==> src/rtl/operand_fetch.sv <==
// operand_fetch
//   Operand-fetch stage between decode and execute. It accepts decoded
//   instructions on a valid/ready handshake, drives the register-file read
//   addresses, and collects the operands one cycle later because the file
//   read is registered. Read-after-write hazards against the writeback port
//   are resolved before the operands reach execute. Two slots give full
//   throughput: slot A waits on register-file data and slot B is the output
//   register.
//
// Ports
//   clk, reset            clock, synchronous active-high reset
//   in_valid/in_ready     decode handshake (in_ready is combinational)
//   in_rs0/in_rs1         source indices
//   in_rd/in_ctrl         destination index and control, passed through
//   rf_r0_addr/rf_r1_addr register-file read addresses (combinational)
//   rf_r0/rf_r1           register-file read data, one cycle after address
//   wb_en/wb_addr/wb_data writeback port, same strobe as the file write
//   out_valid/out_ready   execute handshake (out_valid is registered)
//   out_op0/out_op1       resolved operands
//   out_rd/out_ctrl       destination index and control
module operand_fetch #(
  parameter int ADDR_W = 5,
  parameter int CTRL_W = 16
) (
  input  logic              clk,
  input  logic              reset,
  input  logic              in_valid,
  output logic              in_ready,
  input  logic [ADDR_W-1:0] in_rs0,
  input  logic [ADDR_W-1:0] in_rs1,
  input  logic [ADDR_W-1:0] in_rd,
  input  logic [CTRL_W-1:0] in_ctrl,
  output logic [31:0]       rf_r0_addr,
  output logic [31:0]       rf_r1_addr,
  input  logic [31:0]       rf_r0,
  input  logic [31:0]       rf_r1,
  input  logic              wb_en,
  input  logic [ADDR_W-1:0] wb_addr,
  input  logic [31:0]       wb_data,
  output logic              out_valid,
  input  logic              out_ready,
  output logic [31:0]       out_op0,
  output logic [31:0]       out_op1,
  output logic [ADDR_W-1:0] out_rd,
  output logic [CTRL_W-1:0] out_ctrl
);

  logic              a_v;
  logic              b_v;
  logic [ADDR_W-1:0] a_rs0;
  logic [ADDR_W-1:0] a_rs1;
  logic [ADDR_W-1:0] a_rd;
  logic [CTRL_W-1:0] a_ctrl;
  logic [ADDR_W-1:0] b_rs0;
  logic [ADDR_W-1:0] b_rs1;
  logic              a_fwd0;
  logic              a_fwd1;
  logic [31:0]       a_fwd_data0;
  logic [31:0]       a_fwd_data1;

  logic              a_adv;
  logic              accept;
  logic [ADDR_W-1:0] rd_idx0;
  logic [ADDR_W-1:0] rd_idx1;
  logic [31:0]       a_op0;
  logic [31:0]       a_op1;

  assign a_adv    = a_v && (!b_v || out_ready);
  assign in_ready = !a_v || a_adv;
  assign accept   = in_valid && in_ready;

  // A stalled slot A keeps re-reading its own sources, so the registered
  // read data always matches whatever slot A holds when it finally advances.
  assign rd_idx0    = (a_v && !a_adv) ? a_rs0 : in_rs0;
  assign rd_idx1    = (a_v && !a_adv) ? a_rs1 : in_rs1;
  assign rf_r0_addr = {{(32-ADDR_W){1'b0}}, rd_idx0};
  assign rf_r1_addr = {{(32-ADDR_W){1'b0}}, rd_idx1};

  // Operand resolution for slot A: a write landing this cycle is newest;
  // a write captured during the read cycle was missed by the file (it
  // returns pre-write data); otherwise the file data is current.
  always_comb begin
    a_op0 = rf_r0;
    a_op1 = rf_r1;
    if (wb_en && (wb_addr == a_rs0)) a_op0 = wb_data;
    else if (a_fwd0)                 a_op0 = a_fwd_data0;
    if (wb_en && (wb_addr == a_rs1)) a_op1 = wb_data;
    else if (a_fwd1)                 a_op1 = a_fwd_data1;
  end

  assign out_valid = b_v;

  always_ff @(posedge clk) begin
    if (reset) begin
      a_v         <= 1'b0;
      b_v         <= 1'b0;
      a_rs0       <= '0;
      a_rs1       <= '0;
      a_rd        <= '0;
      a_ctrl      <= '0;
      b_rs0       <= '0;
      b_rs1       <= '0;
      a_fwd0      <= 1'b0;
      a_fwd1      <= 1'b0;
      a_fwd_data0 <= '0;
      a_fwd_data1 <= '0;
      out_op0     <= '0;
      out_op1     <= '0;
      out_rd      <= '0;
      out_ctrl    <= '0;
    end else begin
      a_fwd0      <= wb_en && (wb_addr == rd_idx0);
      a_fwd1      <= wb_en && (wb_addr == rd_idx1);
      a_fwd_data0 <= wb_data;
      a_fwd_data1 <= wb_data;

      if (accept) begin
        a_v    <= 1'b1;
        a_rs0  <= in_rs0;
        a_rs1  <= in_rs1;
        a_rd   <= in_rd;
        a_ctrl <= in_ctrl;
      end else if (a_adv) begin
        a_v <= 1'b0;
      end

      if (a_adv) begin
        b_v      <= 1'b1;
        b_rs0    <= a_rs0;
        b_rs1    <= a_rs1;
        out_op0  <= a_op0;
        out_op1  <= a_op1;
        out_rd   <= a_rd;
        out_ctrl <= a_ctrl;
      end else if (b_v && out_ready) begin
        b_v <= 1'b0;
      end else if (b_v) begin
        // Held output snoops writeback so execute never sees stale data.
        if (wb_en && (wb_addr == b_rs0)) out_op0 <= wb_data;
        if (wb_en && (wb_addr == b_rs1)) out_op1 <= wb_data;
      end
    end
  end

endmodule

==> config.mk <==
export PLATFORM = asap7
export DESIGN_NAME = operand_fetch
export DESIGN_NICKNAME = d
export VERILOG_FILES = /design/src/rtl/operand_fetch.sv
export SDC_FILE = /design/constraint.sdc
export NUM_CORES = 1
export LEC_CHECK = 0
export BUFFER_PORTS_ARGS = -buffer_cell BUFx2_ASAP7_75t_R
export CAP_MARGIN = 20
export CORE_AREA = 1.2 1.2 14 26.9
export CORNER = WC
export CTS_BUF_LIST = BUFx8_ASAP7_75t_R
export DETAILED_ROUTE_END_ITERATION = 10
export DIE_AREA = 0 0 15.2 28.1
export SLEW_MARGIN = 15
export SYNTH_ARGS = -nofsm -noshare
export SYNTH_HDL_FRONTEND = slang
export SYNTH_SLANG_ARGS = --single-unit
export TNS_END_PERCENT = 1
==> constraint.sdc <==
# times in ps, capacitances in fF
create_clock -name clk -period 700 [get_ports clk]
set_clock_uncertainty 15 [all_clocks]
set_input_delay 140 -clock clk [delete_from_list [all_inputs] [get_ports clk]]
set_output_delay 140 -clock clk [all_outputs]
set_load 2 [all_outputs]
==> asap7_excerpts/config.mk <==
# Some lines of asap7/config.mk
# The design's config.mk overrides what is set with ?=.
export DONT_USE_CELLS          = *x1p*_ASAP7* *xp*_ASAP7*
export DONT_USE_CELLS          += SDF* ICG*
export IO_PLACER_H             ?= M4
export IO_PLACER_V             ?= M5
export PLACE_DENSITY ?= 0.60
export MIN_ROUTING_LAYER       ?= M2
export MIN_CLK_ROUTING_LAYER   ?= M4
export MAX_ROUTING_LAYER       ?= M7
==> asap7_excerpts/tech.lef <==
# Some lines of asap7/lef/asap7_tech_1x_201209.lef
LAYER M2
  TYPE ROUTING ;
  DIRECTION HORIZONTAL ;
  WIDTH 0.018 ;
  PITCH 0.045 0.036 ;
END M2
LAYER M3
  TYPE ROUTING ;
  DIRECTION VERTICAL ;
  PITCH 0.036 ;
  WIDTH 0.018 ;
END M3
LAYER M4
  TYPE ROUTING ;
  DIRECTION HORIZONTAL ;
  PITCH 0.048 ;
  WIDTH 0.024 ;
END M4
LAYER M5
  TYPE ROUTING ;
  DIRECTION VERTICAL ;
  PITCH 0.048 ;
  WIDTH 0.024 ;
END M5
LAYER M6
  TYPE ROUTING ;
  DIRECTION HORIZONTAL ;
  PITCH 0.064 ;
  WIDTH 0.032 ;
END M6
LAYER M7
  TYPE ROUTING ;
  DIRECTION VERTICAL ;
  PITCH 0.064 ;
  WIDTH 0.032 ;
  TYPE ROUTING ;
  DIRECTION VERTICAL ;
END M7
# Some lines of asap7/lef/asap7sc7p5t_28_R_1x_220121a.lef
SITE asap7sc7p5t
  CLASS CORE ;
  SIZE 0.054 BY 0.270 ;
END asap7sc7p5t
==> asap7_excerpts/setRC.tcl <==
# Some lines of asap7/setRC.tcl
# Resistance in kohm and capacitance in fF, per um of wire. Final timing uses extracted values instead.
set_layer_rc -layer M2 -resistance 4.62311E-02 -capacitance 1.84542E-01
set_layer_rc -layer M3 -resistance 3.63251E-02 -capacitance 1.53955E-01
set_layer_rc -layer M4 -resistance 2.03083E-02 -capacitance 1.89434E-01
set_layer_rc -layer M5 -resistance 1.93005E-02 -capacitance 1.71593E-01
set_layer_rc -layer M6 -resistance 1.18619E-02 -capacitance 1.76146E-01
set_layer_rc -layer M7 -resistance 1.25311E-02 -capacitance 1.47030E-01
set_wire_rc -signal -resistance 3.23151E-02 -capacitance 1.73323E-01
set_wire_rc -clock -resistance 5.13971E-02 -capacitance 1.44549E-01
==> asap7_excerpts/cells.lib <==
/* Excerpt of the cell library that the flow read, with its values unchanged. It holds, for a
   selection of cell families, the type with the most total area after synthesis of the first run.
   Some cells of the worst setup path after layout of the first run are included. Some of that
   path's arcs have their delay table, with only the index points near the path's slews and loads.
   Further tables are examples, with their first few index points only. All files have the units and
   conditions of the first. Other cells, attributes and tables are omitted. */
/* asap7/lib/NLDM/asap7sc7p5t_AO_RVT_SS_nldm_211120.lib.gz */
library (asap7sc7p5t_AO_RVT_SS_nldm_211120) {
  delay_model : table_lookup;
  capacitive_load_unit (1,ff);
  leakage_power_unit : "1pW";
  time_unit : "1ps";
  voltage_unit : "1V";
  nom_temperature : 100;
  nom_voltage : 0.63;
  operating_conditions (PVT_0P63V_100C) {
    process : 1;
    temperature : 100;
    voltage : 0.63;
  }
  lu_table_template (delay_template_7x7_x1) {
    variable_1 : input_net_transition;
    variable_2 : total_output_net_capacitance;
  }
  cell (AO21x1_ASAP7_75t_R) {
    area : 0.08748;
    pin (Y) {
      direction : output;
      function : "(A1 * A2) + (B)";
      max_capacitance : 46.08;
      timing () {
        related_pin : "A2";
        timing_sense : positive_unate;
        timing_type : combinational;
        cell_rise (delay_template_7x7_x1) {
          index_1 ("80, 160");
          index_2 ("0.72, 1.44, 2.88");
          values ( \
            "42.3147, 47.6701, 57.4692", \
            "53.1456, 58.6693, 68.5221" \
          );
        }
      }
    }
    pin (A1) {
      direction : input;
      capacitance : 0.514506;
      rise_capacitance : 0.514506;
      fall_capacitance : 0.50706;
    }
    pin (A2) {
      direction : input;
      capacitance : 0.528252;
      rise_capacitance : 0.528014;
      fall_capacitance : 0.528252;
    }
    pin (B) {
      direction : input;
      capacitance : 0.529141;
      rise_capacitance : 0.525341;
      fall_capacitance : 0.529141;
    }
  }
}
/* asap7/lib/NLDM/asap7sc7p5t_INVBUF_RVT_SS_nldm_220122.lib.gz */
library (asap7sc7p5t_INVBUF_RVT_SS_nldm_211120) {
  lu_table_template (delay_template_7x7_x1) {
    variable_1 : input_net_transition;
    variable_2 : total_output_net_capacitance;
  }
  cell (BUFx2_ASAP7_75t_R) {
    area : 0.0729;
    leakage_power () {
      value : 1885.9;
    }
    pin (Y) {
      direction : output;
      function : "A";
      max_capacitance : 92.16;
      timing () {
        related_pin : "A";
        timing_sense : positive_unate;
        timing_type : combinational;
        cell_rise (delay_template_7x7_x1) {
          index_1 ("20, 40, 80");
          index_2 ("1.44, 2.88, 5.76");
          values ( \
            "29.897, 35.1704, 44.8399", \
            "36.702, 41.9959, 51.6744", \
            "46.8935, 52.3365, 62.1418" \
          );
        }
      }
    }
    pin (A) {
      direction : input;
      capacitance : 0.5065;
      rise_capacitance : 0.5065;
      fall_capacitance : 0.506375;
    }
  }
  cell (INVx2_ASAP7_75t_R) {
    area : 0.05832;
    pin (Y) {
      direction : output;
      function : "!A";
      max_capacitance : 92.16;
      timing () {
        related_pin : "A";
        timing_sense : negative_unate;
        timing_type : combinational;
        cell_rise (delay_template_7x7_x1) {
          index_1 ("40, 80, 160, 320");
          index_2 ("5.76, 11.52");
          values ( \
            "36.1645, 54.5015", \
            "49.1032, 69.9361", \
            "65.9546, 95.3076", \
            "88.3944, 128.872" \
          );
        }
      }
    }
    pin (A) {
      direction : input;
      capacitance : 1.10936;
      rise_capacitance : 1.10936;
      fall_capacitance : 1.10765;
    }
  }
}
/* asap7/lib/NLDM/asap7sc7p5t_OA_RVT_SS_nldm_211120.lib.gz */
library (asap7sc7p5t_OA_RVT_SS_nldm_211120) {
  power_lut_template (power_template_7x7_x1) {
    variable_1 : input_transition_time;
    variable_2 : total_output_net_capacitance;
  }
  cell (OA21x2_ASAP7_75t_R) {
    area : 0.10206;
    leakage_power () {
      value : 2495.68;
    }
    pin (Y) {
      direction : output;
      function : "(A1 * B) + (A2 * B)";
      max_capacitance : 92.16;
      internal_power () {
        related_pin : "B";
        when : "(!A1 * A2)";
        rise_power (power_template_7x7_x1) {
          index_1 ("5, 10");
          index_2 ("1.44, 2.88, 5.76");
          values ( \
            "0.137654, 0.143701, 0.149335", \
            "0.135728, 0.141562, 0.147293" \
          );
        }
      }
    }
    pin (A1) {
      direction : input;
      capacitance : 0.513005;
      rise_capacitance : 0.508331;
      fall_capacitance : 0.513005;
    }
    pin (A2) {
      direction : input;
      capacitance : 0.542924;
      rise_capacitance : 0.542924;
      fall_capacitance : 0.542145;
    }
    pin (B) {
      direction : input;
      capacitance : 0.531608;
      rise_capacitance : 0.531608;
      fall_capacitance : 0.525547;
    }
  }
}
/* asap7/lib/NLDM/asap7sc7p5t_SEQ_RVT_SS_nldm_220123.lib */
library (asap7sc7p5t_SEQ_RVT_SS_nldm_220123) {
  lu_table_template (delay_template_7x7) {
    variable_1 : input_net_transition;
    variable_2 : total_output_net_capacitance;
  }
  power_lut_template (passive_power_template_7x1) {
    variable_1 : input_transition_time;
  }
  cell (DFFHQNx1_ASAP7_75t_R) {
    area : 0.2916;
    leakage_power () {
      value : 3148.24;
    }
    pin (QN) {
      direction : output;
      function : "IQN";
      max_capacitance : 46.08;
      timing () {
        related_pin : "CLK";
        timing_sense : non_unate;
        timing_type : rising_edge;
        cell_rise (delay_template_7x7) {
          index_1 ("20, 40, 80");
          index_2 ("5.76, 11.52");
          values ( \
            "115.641, 153.635", \
            "122.435, 160.434", \
            "132.8, 170.79" \
          );
        }
      }
    }
    pin (CLK) {
      direction : input;
      capacitance : 0.446638;
      rise_capacitance : 0.446567;
      fall_capacitance : 0.446638;
      internal_power () {
        when : "(!D * !QN)";
        fall_power (passive_power_template_7x1) {
          index_1 ("5, 10");
          values ( \
            "0.451302, 0.449199" \
          );
        }
      }
    }
    pin (D) {
      direction : input;
      capacitance : 0.524726;
      rise_capacitance : 0.524726;
      fall_capacitance : 0.518657;
    }
    ff (IQN,IQNN) {
      clocked_on : "CLK";
      next_state : "!D";
    }
  }
}
/* asap7/lib/NLDM/asap7sc7p5t_SIMPLE_RVT_SS_nldm_211120.lib.gz */
library (asap7sc7p5t_SIMPLE_RVT_SS_nldm_211120) {
  lu_table_template (delay_template_7x7_x1) {
    variable_1 : input_net_transition;
    variable_2 : total_output_net_capacitance;
  }
  cell (NOR3x2_ASAP7_75t_R) {
    area : 0.2916;
    pin (Y) {
      direction : output;
      function : "(!A * !B * !C)";
      max_capacitance : 92.16;
      timing () {
        related_pin : "A";
        timing_sense : negative_unate;
        timing_type : combinational;
        cell_fall (delay_template_7x7_x1) {
          index_1 ("80, 160, 320");
          index_2 ("5.76, 11.52");
          values ( \
            "48.9429, 65.5898", \
            "67.512, 90.2851", \
            "94.5289, 125.419" \
          );
        }
      }
    }
    pin (A) {
      direction : input;
      capacitance : 2.50344;
      rise_capacitance : 2.50344;
      fall_capacitance : 2.49566;
    }
    pin (B) {
      direction : input;
      capacitance : 2.43679;
      rise_capacitance : 2.37101;
      fall_capacitance : 2.43679;
    }
    pin (C) {
      direction : input;
      capacitance : 2.24021;
      rise_capacitance : 2.15452;
      fall_capacitance : 2.24021;
    }
  }
}
## Use of the excerpt's cells after synthesis of the first run

Instances and area:

| library cell | number | total area (um^2) |
|---|---|---|
| DFFHQNx1 | 162 | 47.239 |
| OA21x2 | 194 | 19.800 |
| BUFx2 | 170 | 12.393 |
| AO21x1 | 16 | 1.400 |
| NOR3x2 | 1 | 0.292 |
| INVx2 | 1 | 0.058 |
| other types (25) | 478 | 47.604 |
| all cells | 1022 | 128.785 |

## Cell delays on the worst setup path of the routed design of the first run

Loads are pin plus wire capacitance. Wire resistance can move a delay away from a plain table lookup.

- Kind: flip-flop to output port
- Launch clock arrival: 93.2 ps

Arcs:

| library cell | timing arc | edges | input wire delay (ps) | input transition (ps) | load capacitance (fF) | arc delay (ps) | output arrival (ps) |
|---|---|---|---|---|---|---|---|
| DFFHQNx1 | CLK to QN | rise to rise | 0.0 | 26.6 | 11.11 | 152.3 | 245.5 |
| NOR3x2 | A to Y | rise to fall | 1.7 | 177.6 | 10.88 | 90.8 | 338.0 |
| INVx2 | A to Y | fall to rise | 1.2 | 100.5 | 11.28 | 74.7 | 413.8 |
| AO21x1 | A2 to Y | rise to rise | 1.5 | 102.4 | 1.83 | 53.4 | 468.7 |
| BUFx2 | A to Y | rise to rise | 0.2 | 34.9 | 2.22 | 37.7 | 506.5 |

- Arrival time: 506.8 ps
- Required time: 545.0 ps
- Setup slack: 38.2 ps

==> results by group, run 1 <==
Drt
  – Routed Antenna Nets: 0
  – Routed WL: between 3000 and 4000 um
  – Drt first pass iters: 4
  – Via Count: approximately 8.8k
  – DRC: 0
  – Drt via density: 6.53
  – DR iter-0 viols: between 100 and 150
  – WL/cell: 2.35 um

Power and ir drop
  – P_leak: between 1.5 and 2 uW
  – Gate power share: a little under a fifth
  – Sequential share of power: between 40 and 50%
  – Internal cell power: around 360 uW
  – Clock share of power: around 33%
  – Net switching power: approximately 140 uW
  – VDD IR max: around 1.4 mV
  – Switch share: between 20% and 30%
  – PD cells: ~3500 nW/um^2
  – Final total power: between 500 and 600 uW

Synthesis
  – Area share of the largest cell type after synthesis: around 37%
  – Sequential area share after synthesis: between 30% and 40%
  – Synth area leader: DFFHQNx1
  – Leading post-synthesis cells by cell area: DFFHQNx1 (37%), OA21x2 (15%), BUFx2 (9.6%)
  – Synth warn: 1
  – Post-Syn Area per Cell: about 0.13 um^2
  – Post-synth ARST share: 0%
  – Syn Inst Count: approximately 1.0k
  – Synth cell types: 31
  – Number of synthesized register bits: about 160
  – Mapped cell area: approximately 130 um^2
  – Main synth FF type: DFFHQNx1

Floorplan
  – CORE AREA: between 300 and 400 um^2
  – Core Rows: 94
  – Starting Density: between 30% and 40%
  – Die area: ~430 um^2
  – I/O pin count: between 200 and 300
  – Chip Height: roughly 28 um
  – Die width: between 15 and 20 um

Timing
  – Final hold violations: 0
  – Unrepaired setup endpoints after global routing: false
  – Worst-margin pin slew: slightly above 200 ps
  – Headroom to the max-slew limit: approximately 36%
  – Setup violations, final: 0
  – Period Utilization, post-route: between 90% and 100%
  – Post-Route Setup TNS: 0 ps
  – Final Critical Period: 662 ps
  – Hold Slack: 63.8 ps
  – Max Fclk: between 1500 and 2000 MHz
  – Final Max Tran Viols: 0

Worst hold path
  – Worst Hold Path Cells: 2
  – Min-Delay Path Class: in -> reg
  – Hold_sp: wb_data[10]

Critical path
  – Worst R2R Start: out_valid$_SDFFE_PP0P_
  – Worst path required time: about 550 ps
  – CP Launch Type: flip-flop
  – Crit path capture type: primary output
  – Crit-path max FO: 14
  – Arrival time at the worst endpoint: just over 500 ps
  – Crit path launch: out_valid$_SDFFE_PP0P_
  – CP Class: reg -> out
  – R2R depth: 6

Finish
  – Non-filler cells, final: around 1.3k
  – N_diodes: 0
  – P&R area growth vs syn: 12.1%
  – Post-Route Utilization: between 40 and 50%
  – Commonest non-fill, non-tap cell in the layout: BUFx2
  – Most frequent cells in the layout: BUFx2 (237), OA21x2 (194), DFFHQNx1 (160)
  – Share of cells above drive strength 1: ~53%
  – Final nets: between 1k and 1.5k

Clocking
  – CTS hold repair buffers: 0
  – TritonCTS clock tree: built
  – CTS buffer count: 17
  – Clk sinks: 162
  – Root Buffer: BUFx8
  – Max H-tree Level: 4
  – Clock slew at reported path FFs: between 20 and 30 ps
  – Worst-skew pair later-pin latency: between 90 and 100 ps
  – PostCTS Resize Cnt: 0
  – Post-CTS setup buffer count: 0
  – Maximum buffer depth of the clock tree: 2

Flow run
  – # Max-Cap Violations: 0

GRT
  – Pin count of the biggest net entering global routing: a little under 70
  – First-pass GRT wire length: between 4000 and 5000 um
  – Grt ovf: 0
  – Vias in the first global route: between 8k and 9k
  – Total Routing Usage GR: 8.88%

Placed design
  – Hpwl dp: roughly 2400 um
  – Placed cells: about 1.3k
  – PortBufs: about 230
  – Gpl congestion: approximately 0.54

Outcome
  – Status: complete, no violations
-- stage by stage --
| step | cell area, um^2 | setup slack (ps) |
|---|---|---|
| floorplan | 131 | 217 |
| global placement | 139 | 115 |
| detailed placement | 139 | 109 |
| CTS | 144 | 31.6 |
| global route | 144 | 11.5 |
| finish | 144 | 38.2 |
-- final timing paths --
check,to,slack [ps]
hold reg to reg,out_op1[8]$_SDFFE_PP0P_,96
setup / recovery,rf_r1_addr[3],38
setup reg to reg,out_op0[9]$_SDFFE_PP0P_,136
hold / removal,a_fwd_data1[10]$_SDFF_PP0_,64
-- cell usage after synthesis (9+ instances only) --
cell type    n
OAI22x1     64
XOR2x2      14
BUFx6f       9
AO21x1      16
AND2x2      39
NAND2x1    116
BUFx2      170
DFFHQNx1   162
INVx1      106
BUFx3        9
OA211x2     62
OA21x2     194
-- critical path, stage by stage, from the launching register on --
cell      delay, ps
DFFHQNx1        152
NOR3x2           91
INVx2            75
AO21x1           53
BUFx2            38
-- final cells by class --
class / count / area, um^2
clock buffer: 18 / 3.15
fill: 1697 / 179
tap: 188 / 5.48
sequential: 162 / 47.3
inverter: 107 / 4.74
clock inverter: 14 / 1.90
tie: 54 / 2.36
multi-input combinational: 553 / 60.2
timing repair buffer: 253 / 19.2
-- metal layers --
layer | up-vias | GRT usage, % | wire, um
M7 | - | 0 | 0
M6 | 0 | 0 | 0
M5 | 0 | 2.76 | 119
M4 | 108 | 4.28 | 352
M3 | 538 | 17.6 | 1490
M2 | 4715 | 18.9 | 1210
M1 | 3449 | - | -
-- sequential cells by signal (all words and copies together) (netlist names), 16 cells and up --
signal and flops:
a_fwd_data1 32, out_op0 32, out_op1 32, a_ctrl 16, out_ctrl 16
-- power groups by stage --
stage                     Sequential (uW)  Clock (uW)  Combinational (uW)
after floorplan                       246           0                83.5
after CTS                             241         167                96.8
after global routing                  241         174                 102
after global placement                248           0                96.2
final                                 240         164                96.1
after detailed placement              248           0                96.4
-- cells by family after synthesis --
kind of cell    count (synthesis)  synth area share, %
other cells                     1               0.0340
flops                         162                 36.7
buf+inv                       306                 16.6
xor+xnor                       30                 3.89
simple gates                  179                 12.8
compound gates                344                 30.0
Power figures use the tool's default switching activity.
==> inputs of run 2 (changes only) <==
- clock period: 700 -> 730 ps (I/O delays scaled with it)
==> run 2 against run 1 <==
Net effect:
- worst hold slack improved by 7.5 ps
- utilization decreased by 0.16 points
- register-to-register slack improved by 90 ps
- flip-flop and latch count unchanged
- design area decreased by 0.36%
- setup slack improved by 95 ps
- global-route usage increased by 0.11 points
- via count about the same
- final cell count unchanged
- wire length increased by 0.50%
- first-iteration DRC count increased by 34%
- die area unchanged
- critical endpoint unchanged
- highest routed layer unchanged
==> results by group, run 2 (synthesis gave the netlist of run 1 again) <==
Critical path
  – Worst R2R Start: out_valid$_SDFFE_PP0P_
  – Top delay family on crit path: flip-flops
  – Crit-path slowest cell: DFFHQNx1
  – Crit path capture type: primary output
  – Crit-path max FO: 14 (unchanged)
  – Reg2reg end: a_ctrl[10]$_SDFFE_PP0P_
  – CP bufs+invs: 2 (unchanged)
  – CP Launch Type: flip-flop
  – Worst path required time: 569 ps (+24 ps)
  – R2R depth: 6 (unchanged)
  – CP Class: reg -> out
  – Arrival time at the worst endpoint: 436 ps (-71 ps)
  – Crit-path cells: NOR3x2 > INVx2 > AO21x1 > BUFx2
  – CP peak stage delay: 115 ps (-38 ps)
  – FF-to-FF setup slack: 226 ps (+90 ps)

Floorplan
  – Chip Height: 28.1 um (unchanged)
  – Core Rows: 94 (unchanged)
  – Starting Density: 39.8% (unchanged)
  – I/O pin count: 288 (unchanged)
  – Die area: 427 um^2 (unchanged)
  – CORE AREA: 323 um^2 (unchanged)
  – Die width: 15.2 um (unchanged)

Power and ir drop
  – PD cells: 3350 nW/um^2 (-3.4%)
  – P_leak: 1.80 uW (-0.63%)
  – Gate power share: 19.3% (about the same)
  – Final total power: 482 uW (-3.7%)
  – Internal cell power: 346 uW (-2.6%)
  – VDD IR max: 1.19 mV (-15%)
  – Sequential share of power: 47.8% (-0.3 points)
  – Switch share: 27.7% (-0.84 points)
  – Clock share of power: 32.9% (+0.2 points)
  – Net switching power: 134 uW (-6.5%)

Timing
  – Worst-margin pin slew: 228 ps (+23.9 ps)
  – Period Utilization, post-route: 81.8%
  – Max Fclk: about 1700 MHz
  – Setup violations, final: 0 (unchanged)
  – Final hold violations: 0 (unchanged)
  – Post-Route Setup TNS: 0 ps (unchanged)
  – Final Max Tran Viols: 0 (unchanged)
  – Headroom to the max-slew limit: 28.8% (-7.5 points)
  – Unrepaired setup endpoints after global routing: false
  – Final Critical Period: 597 ps

Drt
  – DR iter-0 viols: 167 (+34%)
  – Routed length on M4: 388 um (+10%)
  – WL/cell: 2.36 um (+0.50%)
  – Drt first pass iters: 4 (unchanged)
  – DRC: 0 (unchanged)
  – Routed Antenna Nets: 0 (unchanged)
  – Wl on M2: 1150 um (-5.2%)
  – M3 Wirelength: 1550 um (+4.1%)
  – Drt via density: 6.54 (about the same)
  – Routed WL: 3190 um (+0.50%)
  – Via Count: 8817 (+0.079%)

Placed design
  – Gpl congestion: 0.544 (+1.1%)
  – Hpwl dp: 2380 um (+0.39%)
  – Placed cells: 1317 (unchanged)
  – PortBufs: 233 (unchanged)

GRT
  – Total Routing Usage GR: 9.00% (+0.11 points)
  – First-pass GRT wire length: 4770 um (+1.1%)
  – M3 global-route usage: 18.4% (+0.84 points)
  – Pin count of the biggest net entering global routing: 81 (+17%)
  – M4 Resource Use GR: 4.55% (+0.28 points)
  – Grt ovf: 0 (unchanged)
  – M2 global-route usage: 18.4% (-0.55 points)
  – Vias in the first global route: 8508 (+0.53%)
  – Grt peak-use layer: M3

Clocking
  – Worst-skew pair later-pin latency: 94 ps (about the same)
  – PostCTS Resize Cnt: 0 (unchanged)
  – CTS hold repair buffers: 0 (unchanged)
  – Post-CTS setup buffer count: 0 (unchanged)
  – Max H-tree Level: 4 (unchanged)
  – CTS buffer count: 17 (unchanged)
  – Root Buffer: BUFx8
  – Clk sinks: 162 (unchanged)
  – Maximum buffer depth of the clock tree: 2 (unchanged)
  – Clock slew at reported path FFs: 27 ps (-2 ps)
  – TritonCTS clock tree: built

Finish
  – Filler instances: 1731 (+2.0%)
  – Non-filler cells, final: 1349 (unchanged)
  – N_diodes: 0 (unchanged)
  – Post-Route Utilization: 44.5% (-0.16 points)
  – Final nets: 1285 (unchanged)
  – P&R area growth vs syn: 11.6%
  – Most frequent cells in the layout: BUFx2 (240), OA21x2 (194), DFFHQNx1 (160)
  – Share of cells above drive strength 1: 52.7% (-0.086 points)
  – Biggest regs: a_fwd_data1: 32 flops, out_op0: 32 flops, out_op1: 32 flops
  – Commonest non-fill, non-tap cell in the layout: BUFx2

Worst hold path
  – Hold_sp: wb_data[6]
  – Min-Delay Path Class: in -> reg
  – Min-Delay Endpoint: a_fwd_data1[6]$_SDFF_PP0_
  – Worst Hold Path Cells: 2 (unchanged)

Flow run
  – # Max-Cap Violations: 0 (unchanged)

Outcome
  – Status: complete, no violations
[run 2: changes by cell type in the layout (fill, tap and decap cells not counted), sizes merged]
cell	before	now
BUF	271	273
CKINVDC	3	1
[run 2: cell type report]
type,instances,area (um^2),share of cell area (%)
repair buffers,253,19.0,13.2
inverters,107,4.74,3.30
multi-input cells,553,60.2,41.9
clock buffers,20,3.50,2.43
well taps,188,5.48,3.81
clock inverters,12,1.21,0.842
flip-flops and latches,162,47.3,32.9
tie cells,54,2.36,1.64
[run 2: how the worst max path moves through the flow]
stage	from	end	slack [ps]	depth (start not counted)
floorplan	out_ready	rf_r1_addr[3]	235	6
finish	out_valid$_SDFFE_PP0P_	rf_r1_addr[3]	133	4
CTS	out_valid$_SDFFE_PP0P_	rf_r1_addr[3]	126	4
detailed placement	out_ready	rf_r1_addr[3]	141	5
global route	out_valid$_SDFFE_PP0P_	rf_r1_addr[3]	109	4
global placement	out_ready	rf_r1_addr[3]	147	5
[run 2: metal layers]
| layer | part of all wire, % | vias up |
|---|---|---|
| M1 | - | 3454 |
| M2 | 36 | 4756 |
| M3 | 49 | 512 |
| M4 | 12 | 95 |
| M5 | 3.2 | 0 |
| M6 | 0 | 0 |
| M7 | 0 | - |
[run 2: power groups by stage]
stage | Combinational (uW) | Sequential [uW] | Clock (uW)
2_1_floorplan | 80.1 | 236 | 0
3_3_place_gp | 92.9 | 237 | 0
3_5_place_dp | 93.1 | 237 | 0
4_1_cts | 93.5 | 230 | 161
5_1_grt | 98.2 | 231 | 168
6_report | 92.9 | 230 | 158
[run 2: stage by stage]
step | area, um^2 | setup WS (ps) | hold WS, ps
floorplan | 131 | 235 | 92.8
detailed placement | 139 | 141 | 95.1
finish | 144 | 133 | 71.3
global route | 144 | 109 | 63.1
global placement | 139 | 147 | 94.9
CTS | 144 | 126 | 66.4
==> inputs of run 3 (changes only) <==
- clock period: 730 -> 610 ps (I/O delays scaled with it)
==> run 3 against run 2 <==
Net effect:
- sequential power rose by 20%
- critical path depth is the same
- power rose by 21%
- non-clock buffer count grew 4
- first-iteration DRC count down 17%
- register-to-register slack worse by 120 ps
- wire length decreased by 1.8%
- final cell count rose by 0.30%
==> results by group, run 3 (synthesis gave the netlist of run 1 again) <==
Outcome
  – Status: complete, no violations

Critical path
  – CP peak stage delay: 127 ps (+13 ps)
  – CP Class: reg -> out
  – Reg2reg end: out_op1[23]$_SDFFE_PP0P_
  – CP Launch Type: flip-flop
  – Arrival time at the worst endpoint: 448 ps (+12 ps)
  – Crit-path cells: NOR3x2 > INVx2 > AO21x1 > BUFx2
  – Worst path required time: 473 ps (-96 ps)
  – Top delay family on crit path: flip-flops
  – CP bufs+invs: 2 (unchanged)
  – Crit-path max FO: 12 (-2)
  – Worst R2R Start: a_v$_SDFFE_PP0P_
  – Crit path capture type: primary output
  – Crit-path slowest cell: DFFHQNx2
  – R2R depth: 7 (+1)
  – FF-to-FF setup slack: 106 ps (-120 ps)

Clocking
  – Clk sinks: 162 (unchanged)
  – CTS buffer count: 17 (unchanged)
  – CTS hold repair buffers: 0 (unchanged)
  – Clock slew at reported path FFs: 30 ps (+3 ps)
  – Root Buffer: BUFx8
  – Worst-skew pair later-pin latency: 95 ps (about the same)
  – Maximum buffer depth of the clock tree: 2 (unchanged)
  – TritonCTS clock tree: built
  – Max H-tree Level: 4 (unchanged)

Placed design
  – Place WS: 63.6 ps (-77.8 ps)
  – Placed cell areas: 140 um^2 (+0.39%)
  – Hpwl dp: 2370 um (-0.51%)
  – Gpl congestion: 0.533 (-2.1%)
  – PortBufs: 233 (unchanged)

Floorplan
  – Chip Height: 28.1 um (unchanged)
  – Starting Density: 39.8% (unchanged)
  – Die area: 427 um^2 (unchanged)
  – Die width: 15.2 um (unchanged)
  – Core Rows: 94 (unchanged)
  – I/O pin count: 288 (unchanged)
  – CORE AREA: 323 um^2 (unchanged)

Drt
  – DR iter-0 viols: 139 (-17%)
  – Drt via density: 6.52 (-0.23%)
  – Routed WL: 3130 um (-1.8%)
  – M3 Wirelength: 1480 um (-4.1%)
  – Via Count: 8823 (+0.068%)
  – Routed length on M4: 375 um (-3.4%)
  – Routed Antenna Nets: 0 (unchanged)
  – DRC: 0 (unchanged)
  – Wl on M2: 1150 um (+0.26%)
  – Drt first pass iters: 4 (unchanged)
  – WL/cell: 2.31 um (-2.1%)

Timing
  – Post-Route Setup TNS: 0 ps (unchanged)
  – Final Critical Period: 585 ps
  – Final Max Tran Viols: 0 (unchanged)
  – Worst-margin pin slew: 205 ps (-22.8 ps)
  – Unrepaired setup endpoints after global routing: false
  – Worst Slack Setup Final: 24.6 ps (-108 ps)
  – Headroom to the max-slew limit: 35.9% (+7.1 points)
  – Period Utilization, post-route: between 90% and 100%
  – Final hold violations: 0 (unchanged)
  – Max Fclk: between 1500 and 2000 MHz
  – Setup violations, final: 0 (unchanged)

GRT
  – First-pass GRT wire length: 4700 um (-1.5%)
  – Grt ovf: 0 (unchanged)
  – Pin count of the biggest net entering global routing: 65 (-20%)
  – Total Routing Usage GR: 8.83% (-0.16 points)
  – Vias in the first global route: 8492 (-0.19%)

Power and ir drop
  – Final total power: 581 uW (+21%)
  – PD cells: 4010 nW/um^2 (+20%)
  – P_leak: 1.82 uW (+1.4%)
  – VDD IR max: 1.57 mV (+32%)

Finish
  – Share of cells above drive strength 1: 53.0% (+0.33 points)
  – Final nets: 1289 (+0.31%)
  – Final instance area: 145 um^2 (+0.87%)
  – Commonest non-fill, non-tap cell in the layout: BUFx2
  – Most frequent cells in the layout: BUFx2 (239), OA21x2 (194), DFFHQNx1 (159)
  – Biggest regs: a_fwd_data1: 32 flops, out_op0: 32 flops, out_op1: 32 flops
  – N_diodes: 0 (unchanged)
  – P&R area growth vs syn: 12.6%

Worst hold path
  – Worst Hold Path Cells: 2 (unchanged)
  – Hold_sp: wb_data[10]
  – Min-Delay Endpoint: a_fwd_data1[10]$_SDFF_PP0_
  – Min-Delay Path Class: in -> reg

Flow run
  – # Max-Cap Violations: 0 (unchanged)
-- run 3: worst max-delay path by stage --
stage                                 startpoint                  endpoint  slack [ps]  cells after the start
after floorplan                       wb_addr[4]   out_op1[0]$_SDFFE_PP0P_         161                      7
after global placement                 out_ready  out_op1[23]$_SDFFE_PP0P_          70                      8
after detailed placement               out_ready  out_op1[23]$_SDFFE_PP0P_          64                      8
after CTS                 out_valid$_SDFFE_PP0P_             rf_r0_addr[2]          13                      4
after global routing      out_valid$_SDFFE_PP0P_             rf_r1_addr[3]         0.9                      4
final                     out_valid$_SDFFE_PP0P_             rf_r1_addr[3]          25                      4
-- run 3: timing repair --
| action | in CTS | in global routing |
|---|---|---|
| endpoints found under the setup margin | 2 | 2 |
| setup buffers | 0 | 0 |
| gates resized for setup | 1 | 0 |
| pin swaps | 0 | 1 |
-- run 3: power breakdown --
part	internal (uW)	switching (uW)
Clock	90.3	104
Sequential	265	10.6
Combinational	55.7	53.5
Total	411	169
-- run 3: routing by layer --
layer / global-route usage [%] / share of wire [%]
M4: 4.34 / 12
M5: 2.90 / 3.7
M6: 0 / 0
M3: 17.7 / 47
M2: 18.3 / 37
M7: 0 / 0
-- run 3: layout make-up --
type / count / area (um^2)
Clock buffer: 18 / 3.15
Sequential cell: 162 / 47.3
Multi-Input combinational cell: 553 / 60.2
Timing Repair Buffer: 257 / 19.5
Inverter: 107 / 4.74
Fill cell: 1714 / 178
Tap cell: 188 / 5.48
Clock inverter: 14 / 2.26
Tie cell: 54 / 2.36
-- run 3: through the flow --
stage | hold slack, ps | util, % | std cells
2_1_floorplan | 92.8 | - | 1075
3_3_place_gp | 95.1 | 43.2 | 1321
3_5_place_dp | 95.1 | 43.2 | 1321
4_1_cts | 41.8 | 44.8 | 1353
5_1_grt | 37.7 | 44.8 | 1353
6_report | 46.4 | 44.8 | 1353
